File: src/rtl/uart_pkg.sv
// Shared UART arbitration definitions.
//   state_t            : frame-level arbiter states
//   TAG_BASE           : upper nibble of the source tag byte that prefixes each frame
//   DEFAULT_ABORT_BYTE : byte emitted when the watchdog cuts a stalled producer off
//   tag_byte()         : builds the tag byte for a requester id
package uart_pkg;

  typedef enum logic [1:0] {
    IDLE  = 2'd0,
    TAG   = 2'd1,
    DATA  = 2'd2,
    ABORT = 2'd3
  } state_t;

  localparam logic [7:0] TAG_BASE           = 8'hF0;
  localparam logic [7:0] DEFAULT_ABORT_BYTE = 8'hFF;

  function automatic logic [7:0] tag_byte(input logic [3:0] id);
    return TAG_BASE | {4'h0, id};
  endfunction

endpackage

File: src/rtl/rr_picker.sv
// Combinational round-robin priority pick.
//   req   : request vector, one bit per requester
//   ptr   : highest-priority index; the search runs upward from here and wraps
//   valid : at least one request is set
//   idx   : index of the first set request at or after ptr
module rr_picker #(
  parameter  int N  = 4,
  localparam int IW = $clog2(N)
) (
  input  logic [N-1:0]  req,
  input  logic [IW-1:0] ptr,
  output logic          valid,
  output logic [IW-1:0] idx
);

  // Walk offsets from farthest to nearest so the closest request to ptr is
  // the one left standing after the loop.
  always_comb begin
    // NOTE: every output gets a default before the loop so no path leaves it
    // unassigned; otherwise synthesis infers a latch.
    valid = 1'b0;
    idx   = '0;
    for (int i = N - 1; i >= 0; i--) begin
      if (req[(int'(ptr) + i) % N]) begin
        valid = 1'b1;
        idx   = IW'((int'(ptr) + i) % N);
      end
    end
  end

endmodule

File: src/rtl/uart_tx_arbiter.sv
// Frame-level round-robin arbiter sharing one UART TX byte port between
// N_REQ byte-stream producers. Each granted frame is prefixed with a tag
// byte (F0 | id); a producer that goes quiet mid-frame for TIMEOUT cycles is
// cut off with ABORT_BYTE and the port is released.
//   i_clk, i_rst      : clock, asynchronous active-high reset
//   i_req_valid/data/last, o_req_ready : per-requester byte streams
//   o_wdata, o_wvalid, i_wready        : single-register UART TX byte port
//   o_busy      : a frame is in progress
//   o_grant     : id of the current or last granted requester
//   o_abort_cnt : saturating count of watchdog aborts
module uart_tx_arbiter
  import uart_pkg::*;
#(
  parameter int         N_REQ      = 4,
  parameter int         TIMEOUT    = 1023,
  parameter logic [7:0] ABORT_BYTE = DEFAULT_ABORT_BYTE
) (
  input  logic               i_clk,
  input  logic               i_rst,
  input  logic [N_REQ-1:0]   i_req_valid,
  input  logic [8*N_REQ-1:0] i_req_data,
  input  logic [N_REQ-1:0]   i_req_last,
  output logic [N_REQ-1:0]   o_req_ready,
  output logic [7:0]         o_wdata,
  output logic               o_wvalid,
  input  logic               i_wready,
  output logic               o_busy,
  output logic [3:0]         o_grant,
  output logic [7:0]         o_abort_cnt
);

  localparam int            IW       = $clog2(N_REQ);
  localparam int            WW       = $clog2(TIMEOUT + 1);
  localparam logic [WW-1:0] WD_LIMIT = WW'(TIMEOUT);
  localparam logic [IW-1:0] LAST_ID  = IW'(N_REQ - 1);

  state_t        state_q, state_d;
  logic [IW-1:0] grant_q, grant_d;
  logic [IW-1:0] rr_ptr_q, rr_ptr_d;
  logic [WW-1:0] wd_q, wd_d;
  logic          wvalid_d;
  logic [7:0]    wdata_d;
  logic [7:0]    abort_cnt_d;

  logic          pick_valid;
  logic [IW-1:0] pick_idx;
  logic          slot_free;
  logic          g_valid, g_last;
  logic [7:0]    g_data;
  logic [IW-1:0] next_id;

  rr_picker #(.N(N_REQ)) u_picker (
    .req   (i_req_valid),
    .ptr   (rr_ptr_q),
    .valid (pick_valid),
    .idx   (pick_idx)
  );

  // The output register may reload when empty or when it drains this cycle.
  assign slot_free = !o_wvalid || i_wready;
  assign g_valid   = i_req_valid[grant_q];
  assign g_last    = i_req_last[grant_q];
  assign g_data    = i_req_data[8*grant_q +: 8];
  assign next_id   = (grant_q == LAST_ID) ? '0 : grant_q + 1'b1;

  assign o_busy  = (state_q != IDLE);
  assign o_grant = 4'(grant_q);

  always_comb begin
    state_d     = state_q;
    grant_d     = grant_q;
    rr_ptr_d    = rr_ptr_q;
    wd_d        = wd_q;
    wvalid_d    = o_wvalid && !i_wready;
    wdata_d     = o_wdata;
    abort_cnt_d = o_abort_cnt;
    o_req_ready = '0;

    unique case (state_q)
      IDLE: begin
        if (pick_valid) begin
          grant_d = pick_idx;
          state_d = TAG;
        end
      end

      TAG: begin
        if (slot_free) begin
          wvalid_d = 1'b1;
          wdata_d  = tag_byte(4'(grant_q));
          wd_d     = '0;
          state_d  = DATA;
        end
      end

      DATA: begin
        // Ready depends only on registered state and i_wready, never on valid.
        o_req_ready[grant_q] = slot_free;
        if (slot_free && g_valid) begin
          wvalid_d = 1'b1;
          wdata_d  = g_data;
          wd_d     = '0;
          if (g_last) begin
            rr_ptr_d = next_id;
            state_d  = IDLE;
          end
        end else if (wd_q == WD_LIMIT) begin
          state_d = ABORT;
        end else if (!g_valid) begin
          // Only producer silence counts; UART backpressure leaves it alone.
          wd_d = wd_q + 1'b1;
        end
      end

      ABORT: begin
        if (slot_free) begin
          wvalid_d    = 1'b1;
          wdata_d     = ABORT_BYTE;
          abort_cnt_d = (o_abort_cnt == 8'hFF) ? o_abort_cnt : o_abort_cnt + 8'd1;
          rr_ptr_d    = next_id;
          state_d     = IDLE;
        end
      end

      default: state_d = IDLE;
    endcase
  end

  // NOTE: sequential state uses non-blocking assignments so every register
  // samples pre-edge values regardless of statement order.
  always_ff @(posedge i_clk or posedge i_rst) begin
    if (i_rst) begin
      state_q     <= IDLE;
      grant_q     <= '0;
      rr_ptr_q    <= '0;
      wd_q        <= '0;
      o_wvalid    <= 1'b0;
      o_wdata     <= 8'h00;
      o_abort_cnt <= 8'h00;
    end else begin
      state_q     <= state_d;
      grant_q     <= grant_d;
      rr_ptr_q    <= rr_ptr_d;
      wd_q        <= wd_d;
      o_wvalid    <= wvalid_d;
      o_wdata     <= wdata_d;
      o_abort_cnt <= abort_cnt_d;
    end
  end

endmodule

File: config.mk
export PLATFORM = asap7
export DESIGN_NAME = uart_tx_arbiter
export DESIGN_NICKNAME = d
export VERILOG_FILES = /design/src/rtl/uart_pkg.sv /design/src/rtl/rr_picker.sv /design/src/rtl/uart_tx_arbiter.sv
export SDC_FILE = /design/constraint.sdc
export NUM_CORES = 1
export LEC_CHECK = 0
export BUFFER_PORTS_ARGS = -buffer_cell BUFx2_ASAP7_75t_R
export CORE_ASPECT_RATIO = 0.8
export CORE_MARGIN = 1
export CORE_UTILIZATION = 49
export CORNER = BC
export CTS_CLUSTER_SIZE = 40
export DETAILED_ROUTE_END_ITERATION = 8
export PLACE_DENSITY = 0.79
export SYNTH_ARGS = -nofsm -noshare
export SYNTH_HDL_FRONTEND = slang
export SYNTH_HIERARCHICAL = 1
export SYNTH_MINIMUM_KEEP_SIZE = 0
export SYNTH_SLANG_ARGS = --single-unit
File: constraint.sdc
# times in ps, capacitances in fF
create_clock -name i_clk -period 220 [get_ports i_clk]
set_clock_uncertainty 5 [all_clocks]
set_input_delay 11 -clock i_clk [delete_from_list [all_inputs] [get_ports i_clk]]
set_output_delay 11 -clock i_clk [all_outputs]
set_load 0.5 [all_outputs]
-- After elaboration in Yosys (flattened, before gate mapping)
Index checks and enable logic that the tools add are counted.
- $add $sub $neg: 6
- magnitude comparators: 6
- equality and inequality tests: 15
- shift operators: 1
- muxes and demuxes: 50
- bitwise operators: 5
- reductions and logical operators: 21
- operators by type and width (kind ; count):
    10-bit 2-to-1 mux ; 4
    32-bit by 6-bit indexed part select with 8-bit output ; 1
    2-bit 2-to-1 mux ; 14
    8-bit 2-to-1 mux ; 3
    8-bit one-hot mux with 3 select lines ; 1
    10-bit one-hot mux with 2 select lines ; 1
    1-bit 2-to-1 mux ; 16
    1-bit binary-select mux with 2-bit select ; 6
    3-bit by 4-bit < comparator with 1-bit output, second input constant ; 3
    3-bit != test, second input constant ; 4
    4-bit AND reduction ; 3
    10-bit by 1-bit adder with 10-bit output, second input constant ; 1
    10-bit equality test, second input constant ; 1
    2-bit != test, second input constant ; 5
    8-bit by 1-bit adder with 8-bit output, second input constant ; 1
    8-bit equality test, second input constant ; 1
    2-bit one-hot mux with 4 select lines ; 1
    2-bit OR reduction ; 4
    2-bit equality test, second input constant ; 3
    2-bit by 3-bit < comparator with 1-bit output, second input constant ; 2
    2-bit nonzero test ; 3
    5-bit AND reduction ; 1
    2-bit by 1-bit adder with 2-bit output, second input constant ; 2
    2-bit adder, second input constant ; 2
    other kinds (16) ; 21
- flip-flop bits (word level): 33
- input bits: 43
- output and inout port bits: 26
- logic and storage cells: 111

-- Logic depth before layout (Yosys ltp)
Gate-level depths: netlist (run 1).
- word-level depth: 12
- gate-level depth with buffers: 8
- gate-level depth less buffers: 7

-- By module
Netlist (run 1), hierarchy kept.
- modules (own cells, without submodules) (module ; times used ; cells an instance ; area each (um^2) ; seq. area each (um^2)):
    uart_tx_arbiter ; 1 ; 246 ; 31.974 ; 12.510
    rr_picker ; 1 ; 14 ; 1.268 ; 0.000

-- Worst setup path after synthesis (run 1)
No wires, ideal clock.
- path type: register to register
- start: reg grant_q[0]
- end: reg state_q[0]
- setup time: 15.1 ps
- arrival time: 197.0 ps
- required time: 199.9 ps
- setup slack: 3.0 ps
- stages on the path, launching flop included: 8
- path buffers: 1
- clock period less this slack: 217.0 ps
- cells stage by stage: DFFASRHQNx1 BUFx3 OR2x2 OA211x2 OR4x1 OA22x2 OA211x2 AOI21x1
- cells in the longest elaborated chain, start to end: 5
- elaborated cells on any way between the ends: 10
- those cells by class: 2 x eq/ne; 6 x mux; 2 x reduce/logical
- ends and longest elaborated chain (element ; line ; source):
    from (decl) ; uart_tx_arbiter.sv:38 ; logic [IW-1:0] grant_q, grant_d;
    from (signal assigned) ; uart_tx_arbiter.sv:142 ; grant_q <= grant_d;
    1-bit binary-select mux with 2-bit select ; uart_tx_arbiter.sv:61 ; assign g_valid = i_req_valid[grant_q];
    1-bit 2-to-1 mux (not written as such) ; uart_tx_arbiter.sv:61 ;
    1-bit logical AND ; uart_tx_arbiter.sv:99 ; if (slot_free && g_valid) begin
    3-bit != test (no source line) / 2-bit 2-to-1 mux (equally long branches) ; -- ;
    5-bit AND reduction (no source line) / 2-bit one-hot mux with 4 select lines (equally long branches) ; -- ;
    to (signal assigned) ; uart_tx_arbiter.sv:141 ; state_q <= state_d;
    to (decl) ; uart_tx_arbiter.sv:37 ; state_t state_q, state_d;
Parallel ways exist; a longest one is shown, timed or not. The select of a mux whose other input is x is not followed.
A chain may end at the register's enable or synchronous reset.

-- Final worst setup path (run 1)
Ends and elaborated chain as after synthesis.

==> results.cfg, run 1 <==
[grt]
overall_fraction_of_global_route_tracks_in_use_pct = 8.66
grt_first_pass_wirelength_microns = 1180
grt_remaining_overflow = 0
grt_pass1_vias = 2595
grt_start_max_net_pins = 34

[timing]
grt_setup_unrepaired = false
slew-limit-headroom_pct = 77.7
setup_tns_ps = 0
maxSlewViolCount = 0
period_minus_slack_ps = 213
setup_viol_count_final = 0
setup_slack_ps = 6.62
hold_viol = 0
share_of_the_cycle_needed_by_the_critical_path_after_routing_pct = 97.0
max_slew.worst_pin.slew_ps = 71.4
maxClockFrequency_mhz = 4690

[route]
drt_first_pass_iters = 2
detail_route.iter0.violations = 87
wirelength_microns = 738
number_of_remaining_drc_errors = 0
route.antenna.remaining_nets = 0
route.detailed.wl_per_inst_microns = 1.67
detail_route.vias_per_cell = 6.48
via_count = 2856

[placement]
preCtsSetupSlack_ps = 5.25
buffer_ports.inserted = 66
place.gp.congestion = 0.585
hpwl_microns = 578

[power_and_ir_drop]
proportion_of_power_drawn_by_flip_flops_and_latches_pct = 25.1
power_per_standard_cell_area_mw_per_mm2 = 34600
power.switching_fraction_pct = 42.1
design_power_total_uw = 1510
net_switching_power_of_the_design_uw = 636
intPower_uw = 876
ir_worst_vdd_mv = 8.99
p_leak_uw = 0.0233
pwr-share-comb_pct = 66.4
power_frac_clock_pct = 8.5

[synthesis]
synth_largest_type_area_fraction_pct = 37.6
yosysUniqueCellTypes = 35
synth.top_cells.by_area = DFFASRHQNx1 (38%), AO21x1 (5.8%), OA21x2 (5.2%)
netlist_area_sq_um = 33.2
synth-warning-count = 33
synthArstFlopShare_pct = 100
avgSynthCellArea_sq_um = 0.128
synth.yosys.seq_area_share_pct = 37.6
postSynthRegisterBits = 33
synthFlopType = DFFASRHQNx1
yosysTopAreaCell = DFFASRHQNx1
synth_cells = 260

[cells_and_area]
fin_nets = 431
leading_cell_type_in_the_layout_fill_and_taps_excluded = BUFx2
area_used_by_sequential_logic_in_the_layout_sq_um = 12.5
most-common-layout-cells = BUFx2 (79), INVx1 (37), DFFASRHQNx1 (33), TIEHIx1 (33), BUFx3 (24)
multi_input_gate_area_in_the_final_layout_sq_um = 17.8
antenna_cells_inserted = 0
flow.area_growth_from_synthesis_pct = 31.5
utilization_pct = 67.9
drive_gt1_share_pct = 45.0
fillCellCount = 355

[clock_tree]
worst_setup_hold_path_clk_slew_ps = 27
clk_root_buffer_cell = BUFx2
cts_tree = done
ctsHtreeMaxLevel = 2
cts_sinks = 33
max-clock-path-buffers = 2
cts_buffers = 5
clk-insertion-delay-late_ps = 39

[critical_path]
timing.reg2reg.worst_path_depth = 7
critPathCaptureType = flop
critical_path.max_fanout = 8
start_of_the_worst_register_to_register_path = grant_q[0]
worst_setup_path_start_kind = flop
setup.reg_to_reg.worst_slack_ps = 7
reg2reg_to = state_q[0]
worstPathArrival_ps = 234
timing.setup.critical_path_class = flop to flop
critPathRequiredTime_ps = 241

[floorplan]
num_io_pins = 69
initial_utilization_pct = 51.6
die_y_microns = 9.37
design.die.area_sq_um = 105
placementRows = 26
coreArea_sq_um = 64.4
chipWidth_microns = 11.2

[job]
max-cap-violations = 0

[status]
outcome = complete, no violations

[hold_path]
hold_class = input port to asynchronous set/reset pin
-- worst max path at each step --
| stage | from | endpoint | slack [ps] | cells after the start |
|---|---|---|---|---|
| floorplan | grant_q[0] | state_q[0] | 3 | 7 |
| global placement | grant_q[0] | state_q[0] | 8 | 7 |
| detailed placement | grant_q[0] | state_q[0] | 5 | 7 |
| CTS | grant_q[0] | state_q[0] | 1 | 7 |
| global route | wd_q[7] | wd_q[4] | 1 | 7 |
| finish | grant_q[0] | state_q[0] | 7 | 7 |
-- power groups by stage --
stage	clock [uW]	sequential, uW	combinational (uW)
6_report	128	380	1000
3_5_place_dp	0	388	954
2_1_floorplan	0	392	737
5_1_grt	137	386	1050
4_1_cts	130	381	969
3_3_place_gp	0	386	947
-- logic make-up after synthesis --
kind of cell           synth area share [%]
AND/OR/NAND/NOR                        24.8
buffers and inverters                  8.55
other                                 0.263
AO/OA/AOI/OAI                          25.8
flip-flops                             37.6
XOR/XNOR                               2.94
-- metrics by stage --
stage          cells  instance area (sq um)  hold WS, ps
5_1_grt          441                   43.7       0.0853
2_1_floorplan    293                   34.7         9.36
3_3_place_gp     420                   42.0         22.5
3_5_place_dp     420                   42.0         22.8
6_report         441                   43.7        0.667
4_1_cts          436                   43.2        0.677
-- state kept, by name (all words and copies together), names as in the netlist --
name,count
wd_q,10
grant_q,2
o_abort_cnt,8
state_q,2
rr_ptr_q,2
o_wdata,8
o_wvalid,1
-- routing by layer --
layer  GRT usage (%)  routed length, microns  up-vias
M7                 0                       0        -
M3              15.5                     337      190
M1                 -                       -     1108
M2              20.7                     272     1507
M4              2.80                      80       51
M5              3.65                      48        0
M6                 0                       0        0
-- critical path, stage by stage, from the launching register on --
cell         delay, ps
DFFASRHQNx1         49
BUFx6f              19
OR2x2               16
OA211x2             25
OR4x1               27
OA22x2              23
OA211x2             27
AOI21x1              9
-- timing repair --
action,4_1_cts,5_1_grt
resized for setup,0,1
setup endpoints to repair,0,1
setup buffers,0,5
hold buffers,8,0
endpoints found under the hold margin,36,0
-- cell type report --
| type | count | area share, % |
|---|---|---|
| Timing Repair Buffer | 101 | 18.1 |
| Clock buffer | 5 | 0.834 |
| Tie cell | 35 | 3.50 |
| Inverter | 40 | 4.10 |
| Tap cell | 52 | 3.47 |
| Clock inverter | 3 | 0.600 |
| Multi-Input combinational cell | 172 | 40.7 |
| Sequential cell | 33 | 28.6 |
-- cell usage after synthesis (4+ instances only) --
| cell type | n |
|---|---|
| OR4x1 | 10 |
| OR2x2 | 10 |
| OR3x1 | 10 |
| NAND2x1 | 15 |
| OAI21x1 | 11 |
| XNOR2x2 | 5 |
| AO21x1 | 22 |
| OA21x2 | 17 |
| AND3x1 | 15 |
| AND2x2 | 10 |
| BUFx2 | 10 |
| OA211x2 | 11 |
| INVx1 | 37 |
| AOI21x1 | 4 |
| NOR2x1 | 10 |
| DFFASRHQNx1 | 33 |
Power figures use the tool's default switching activity.
==> run 2, diff against run 1 <==
- REMOVE_ABC_BUFFERS: default -> 1
==> run 2 against run 1 <==
Net effect:
- global-route usage grew 0.31 points
- cell count shrank 0.23%
- register-to-register slack lost 3 ps
- count of clock-buffer cells in the layout grew 2
- clock power grew 10%
- via count grew 0.60%
- setup slack lost 3.4 ps
- wire length grew 1.4%
- cell area shrank 0.23%
- sequential share of layout area grew 0.067 points
- total power grew 0.13%
- die area is the same
==> results.cfg, run 2 (same netlist as run 1, synthesis figures left out) <==
[placement]
place.gp.congestion = 0.534
buffer_ports.inserted = 66
preCtsSetupSlack_ps = -1.79
hpwl_microns = 581

[route]
detail_route.vias_per_cell = 6.53
route.detailed.wl_per_inst_microns = 1.70
number_of_remaining_drc_errors = 0
drt_first_pass_iters = 4
route.antenna.remaining_nets = 0
wirelength_microns = 748
via_count = 2873
detail_route.iter0.violations = 80

[clock_tree]
clk_root_buffer_cell = BUFx2
cts_buffers = 5
clk-insertion-delay-late_ps = 39
cts_tree = done
max-clock-path-buffers = 2
worst_setup_hold_path_clk_slew_ps = 25
ctsHtreeMaxLevel = 2
cts_sinks = 33

[critical_path]
critPathRequiredTime_ps = 242
worst_setup_path_start_kind = flop
timing.reg2reg.worst_path_depth = 7
timing.setup.critical_path_class = flop to flop
reg2reg_to = state_q[0]
setup.reg_to_reg.worst_slack_ps = 3
start_of_the_worst_register_to_register_path = grant_q[0]
worstPathArrival_ps = 239
critical_path.max_fanout = 7
critPathCaptureType = flop

[cells_and_area]
largest_register_ffs = 10
leading_cell_type_in_the_layout_fill_and_taps_excluded = BUFx2
antenna_cells_inserted = 0
fin_nets = 430
flow.area_growth_from_synthesis_pct = 31.2
drive_gt1_share_pct = 44.6
most-common-layout-cells = BUFx2 (80), INVx1 (37), DFFASRHQNx1 (33), TIEHIx1 (33), BUFx3 (24)
utilization_pct = 67.7
max_flop_register = wd_q
top_regs = wd_q x10, o_abort_cnt x8, o_wdata x8
fillCellCount = 371

[timing]
slew-limit-headroom_pct = 76.4
period_minus_slack_ps = 217
maxClockFrequency_mhz = 4610
timing.hold.ws_ps = 1.91
setup_viol_count_final = 0
hold_viol = 0
setup_slack_ps = 3.23
maxSlewViolCount = 0
share_of_the_cycle_needed_by_the_critical_path_after_routing_pct = 98.5
max_slew.worst_pin.slew_ps = 75.4

[floorplan]
num_io_pins = 69
die_y_microns = 9.37
coreArea_sq_um = 64.4
design.die.area_sq_um = 105
placementRows = 26
initial_utilization_pct = 51.6
chipWidth_microns = 11.2

[grt]
grt_start_max_net_pins = 34
grt_remaining_overflow = 0
overall_fraction_of_global_route_tracks_in_use_pct = 8.97
grt_pass1_vias = 2688
grt_first_pass_wirelength_microns = 1230

[power_and_ir_drop]
power_per_standard_cell_area_mw_per_mm2 = 34700
ir_worst_vdd_mv = 8.41
p_leak_uw = 0.0232
design_power_total_uw = 1510

[hold_path]
hold_class = input port to asynchronous set/reset pin

[job]
max-cap-violations = 0

[status]
outcome = complete, no violations
==> run 2: how the worst max path moves through the flow <==
stage,to,cells past startpoint,start,slack (ps)
after floorplan,state_q[0],6,grant_q[0],-47
after global placement,wd_q[8],6,grant_q[0],2
after detailed placement,wd_q[8],6,grant_q[0],-2
after CTS,wd_q[8],7,grant_q[0],3
after global routing,wd_q[8],7,grant_q[0],-0.5
final,state_q[0],7,grant_q[0],3
==> run 2: area by class of cell <==
| type | instances | area (sq um) | area share [%] |
|---|---|---|---|
| Tap cell | 52 | 1.52 | 3.48 |
| Clock inverter | 1 | 0.0729 | 0.167 |
| Inverter | 40 | 1.79 | 4.11 |
| Multi-Input combinational cell | 172 | 17.8 | 40.8 |
| Tie cell | 35 | 1.53 | 3.51 |
| Timing Repair Buffer | 100 | 7.79 | 17.8 |
| Sequential cell | 33 | 12.5 | 28.7 |
| Clock buffer | 7 | 0.612 | 1.40 |
==> run 2: stage by stage <==
stage / cells / TNS [ps] / instance area, sq um
finish: 440 / 0 / 43.6
global route: 440 / -0.642 / 43.6
CTS: 438 / 0 / 43.4
detailed placement: 419 / -1.79 / 41.9
global placement: 419 / 0 / 41.9
floorplan: 280 / -432 / 33.6
==> run 2: power breakdown <==
part	internal (uW)	switching (uW)
Combinational	502	489
Clock	59.2	81.6
Sequential	324	57.5
Total	885	628
==> run 2: critical path, cell delays in order, from the launching register on <==
cell and delay [ps]:
DFFASRHQNx1 49, BUFx6f 17, NAND2x1 6, OA211x2 33
OR3x1 31, OA22x2 25, OA211x2 28, AOI21x1 10
==> run 2: metal layers <==
metal / vias to the layer above / wire [microns] / global-route usage [%]
M3: 178 / 335 / 16.3
M5: 0 / 21 / 2.41
M1: 1106 / - / -
M2: 1562 / 286 / 20.2
M4: 27 / 105 / 5.22
M6: 0 / 0 / 0
M7: - / 0 / 0
==> run 2: timing repair <==
action                                  in CTS  in global routing
hold endpoints to repair                    36                  0
pin swaps                                    1                  3
hold buffers                                 8                  0
resized for setup                            0                  0
setup buffers                                3                  2
endpoints found under the setup margin       2                  1
==> run 3, diff against run 2 <==
- clock period: 220 -> 180 ps (I/O delays scaled with it)
==> run 3 against run 2 <==
Net effect:
- highest routed layer unchanged
- setup slack worse by 35 ps
- register-to-register slack worse by 35 ps
- non-clock buffer count up 44
- total power up 45%
- critical path type unchanged
- cell count up 10%
- first-iteration DRC count down 21%
- largest power group unchanged
- critical path depth unchanged
- the run now ends with negative hold slack, negative setup slack unresolved
==> results.cfg, run 3 (same netlist as run 1, synthesis figures left out) <==
[floorplan]
die_y_microns = 9.37
design.die.area_sq_um = 105
initial_utilization_pct = 51.6
num_io_pins = 69
placementRows = 26
chipWidth_microns = 11.2
coreArea_sq_um = 64.4

[timing]
hold_viol = 1
setup_slack_ps = -31.3
setup_viol_count_final = 29
max_slew.worst_pin.slew_ps = 76.1
maxClockFrequency_mhz = 4730
timing.hold.ws_ps = -0.910
maxSlewViolCount = 0
slew-limit-headroom_pct = 76.2
grt_setup_unrepaired = true
share_of_the_cycle_needed_by_the_critical_path_after_routing_pct = 117
period_minus_slack_ps = 211

[critical_path]
critPathSlowestCell = DFFASRHQNx1
worst_path_dominant_cell_family = simple AND/OR/NAND/NOR gates
critPathCaptureType = flop
worstPathArrival_ps = 232
crit_chain = BUFx6f, NAND2x1, OA211x2, OA21x2, AND4x2, AND4x2, OR3x1
critical_path.max_fanout = 8
setup.reg_to_reg.worst_slack_ps = -31
critPathRequiredTime_ps = 200
slowest_delay_ps = 46
worst_setup_path_start_kind = flop
critical_path.most_common_cell = AND4x2
timing.setup.critical_path_class = flop to flop
worst-path-buf-inv = 1

[placement]
hpwl_microns = 629
preCtsSetupSlack_ps = -28.4
placed_cell_area_sq_um = 44.7
place.gp.congestion = 0.545
buffer_ports.inserted = 66

[route]
detail_route.vias_per_cell = 6.31
drt_first_pass_iters = 4
via_count = 3061
m4_length_microns = 120
detail_route.iter0.violations = 63
wirelength_microns = 818
routed-wl-m3_microns = 380
route.detailed.wl_per_inst_microns = 1.69
m2_length_microns = 297
number_of_remaining_drc_errors = 0
route.antenna.remaining_nets = 0

[cells_and_area]
flow.area_growth_from_synthesis_pct = 47.1
fin_nets = 475
most-common-layout-cells = BUFx2 (76), BUFx3 (59), INVx1 (36)
finish.instance_area_sq_um = 48.9
area_used_by_sequential_logic_in_the_layout_sq_um = 12.5
fillCellCount = 340
multi_input_gate_area_in_the_final_layout_sq_um = 18.4
antenna_cells_inserted = 0
top_regs = wd_q x10, o_abort_cnt x8, o_wdata x8
largest_register_ffs = 10
leading_cell_type_in_the_layout_fill_and_taps_excluded = BUFx2
max_flop_register = wd_q
drive_gt1_share_pct = 51.5

[clock_tree]
cts_sinks = 33
cts_tree = done
worst_setup_hold_path_clk_slew_ps = 26
clk_root_buffer_cell = BUFx2
clk-insertion-delay-late_ps = 39
cts_buffers = 5
max-clock-path-buffers = 2
ctsHtreeMaxLevel = 2

[power_and_ir_drop]
net_switching_power_of_the_design_uw = 870
ir_worst_vdd_mv = 12.2
proportion_of_power_drawn_by_flip_flops_and_latches_pct = 20.7
power_frac_clock_pct = 8.4
power_per_standard_cell_area_mw_per_mm2 = 45000
design_power_total_uw = 2200
pwr-share-comb_pct = 70.8
power.switching_fraction_pct = 39.6
intPower_uw = 1330
p_leak_uw = 0.0291

[grt]
grt_start_max_net_pins = 34
overall_fraction_of_global_route_tracks_in_use_pct = 9.75
grt_pass1_vias = 2927
grt_first_pass_wirelength_microns = 1330
grt_remaining_overflow = 0

[job]
max-cap-violations = 0

[hold_path]
hold_class = input port to asynchronous set/reset pin

[status]
violations_in_the_final_reports = negative hold slack, negative setup slack
outcome = finished with violations
-- run 3: cell types whose count changed in the layout (fill, tap and decap cells not counted), moves of 2 or more --
cell / before / now
BUFx3: 24 / 59
BUFx6f: 2 / 12
BUFx2: 80 / 76
NAND2x2: 1 / 5
AND2x2: 10 / 7
AND2x4: 0 / 3
NAND2x1: 15 / 12
BUFx4f: 0 / 2
-- run 3: worst paths after layout --
kind / endpoint / startpoint / depth (start not counted)
max in group asynchronous: o_wdata[0] / i_rst / 4
min in group i_clk: o_wvalid / i_wready / 4
min reg2reg: o_wdata[2] / o_wdata[2] / 1
max: wd_q[8] / grant_q[0] / 7
min: o_abort_cnt[7] / i_rst / 4
max reg2reg: wd_q[8] / grant_q[0] / 7
-- run 3: power by group through the flow --
stage | Sequential, uW | Combinational, uW | Clock (uW)
floorplan | 530 | 790 | 0
global placement | 462 | 1320 | 0
detailed placement | 464 | 1340 | 0
CTS | 454 | 1500 | 188
global route | 461 | 1620 | 194
finish | 456 | 1560 | 186
-- run 3: metal layers --
layer | share of wire (%) | global-route usage, %
M7 | 0 | 0
M6 | 0 | 0
M5 | 2.3 | 1.93
M4 | 15 | 4.87
M3 | 46 | 18.9
M2 | 36 | 22.0
-- run 3: cell type report --
class,instances,share of cell area [%]
inverter,40,3.82
clock buffer,6,1.22
timing repair buffer,144,25.2
tie,35,3.13
sequential,33,25.6
clock inverter,2,0.298
tap,52,3.10
multi-input combinational,173,37.6
-- run 3: worst min-delay path, delay by kind of cell --
kind     cells  cell delay, ps
buf+inv      4              62
-- run 3: timing repair --
item / 4_1_cts / 5_1_grt
resized for setup: 21 / 11
setup buffers: 15 / 4
cloned: 1 / 0
pin swaps: 21 / 7
hold endpoints to repair: 35 / 0
setup endpoints to repair: 29 / 31
hold buffers: 7 / 0
-- run 3: stage by stage --
step                      utilization [%]  std cells  TNS [ps]
after floorplan                         -        280     -1378
after global placement               69.4        450      -393
after detailed placement             69.4        450      -457
after CTS                            74.7        481      -555
after global routing                 75.9        485      -713
final                                75.9        485      -581
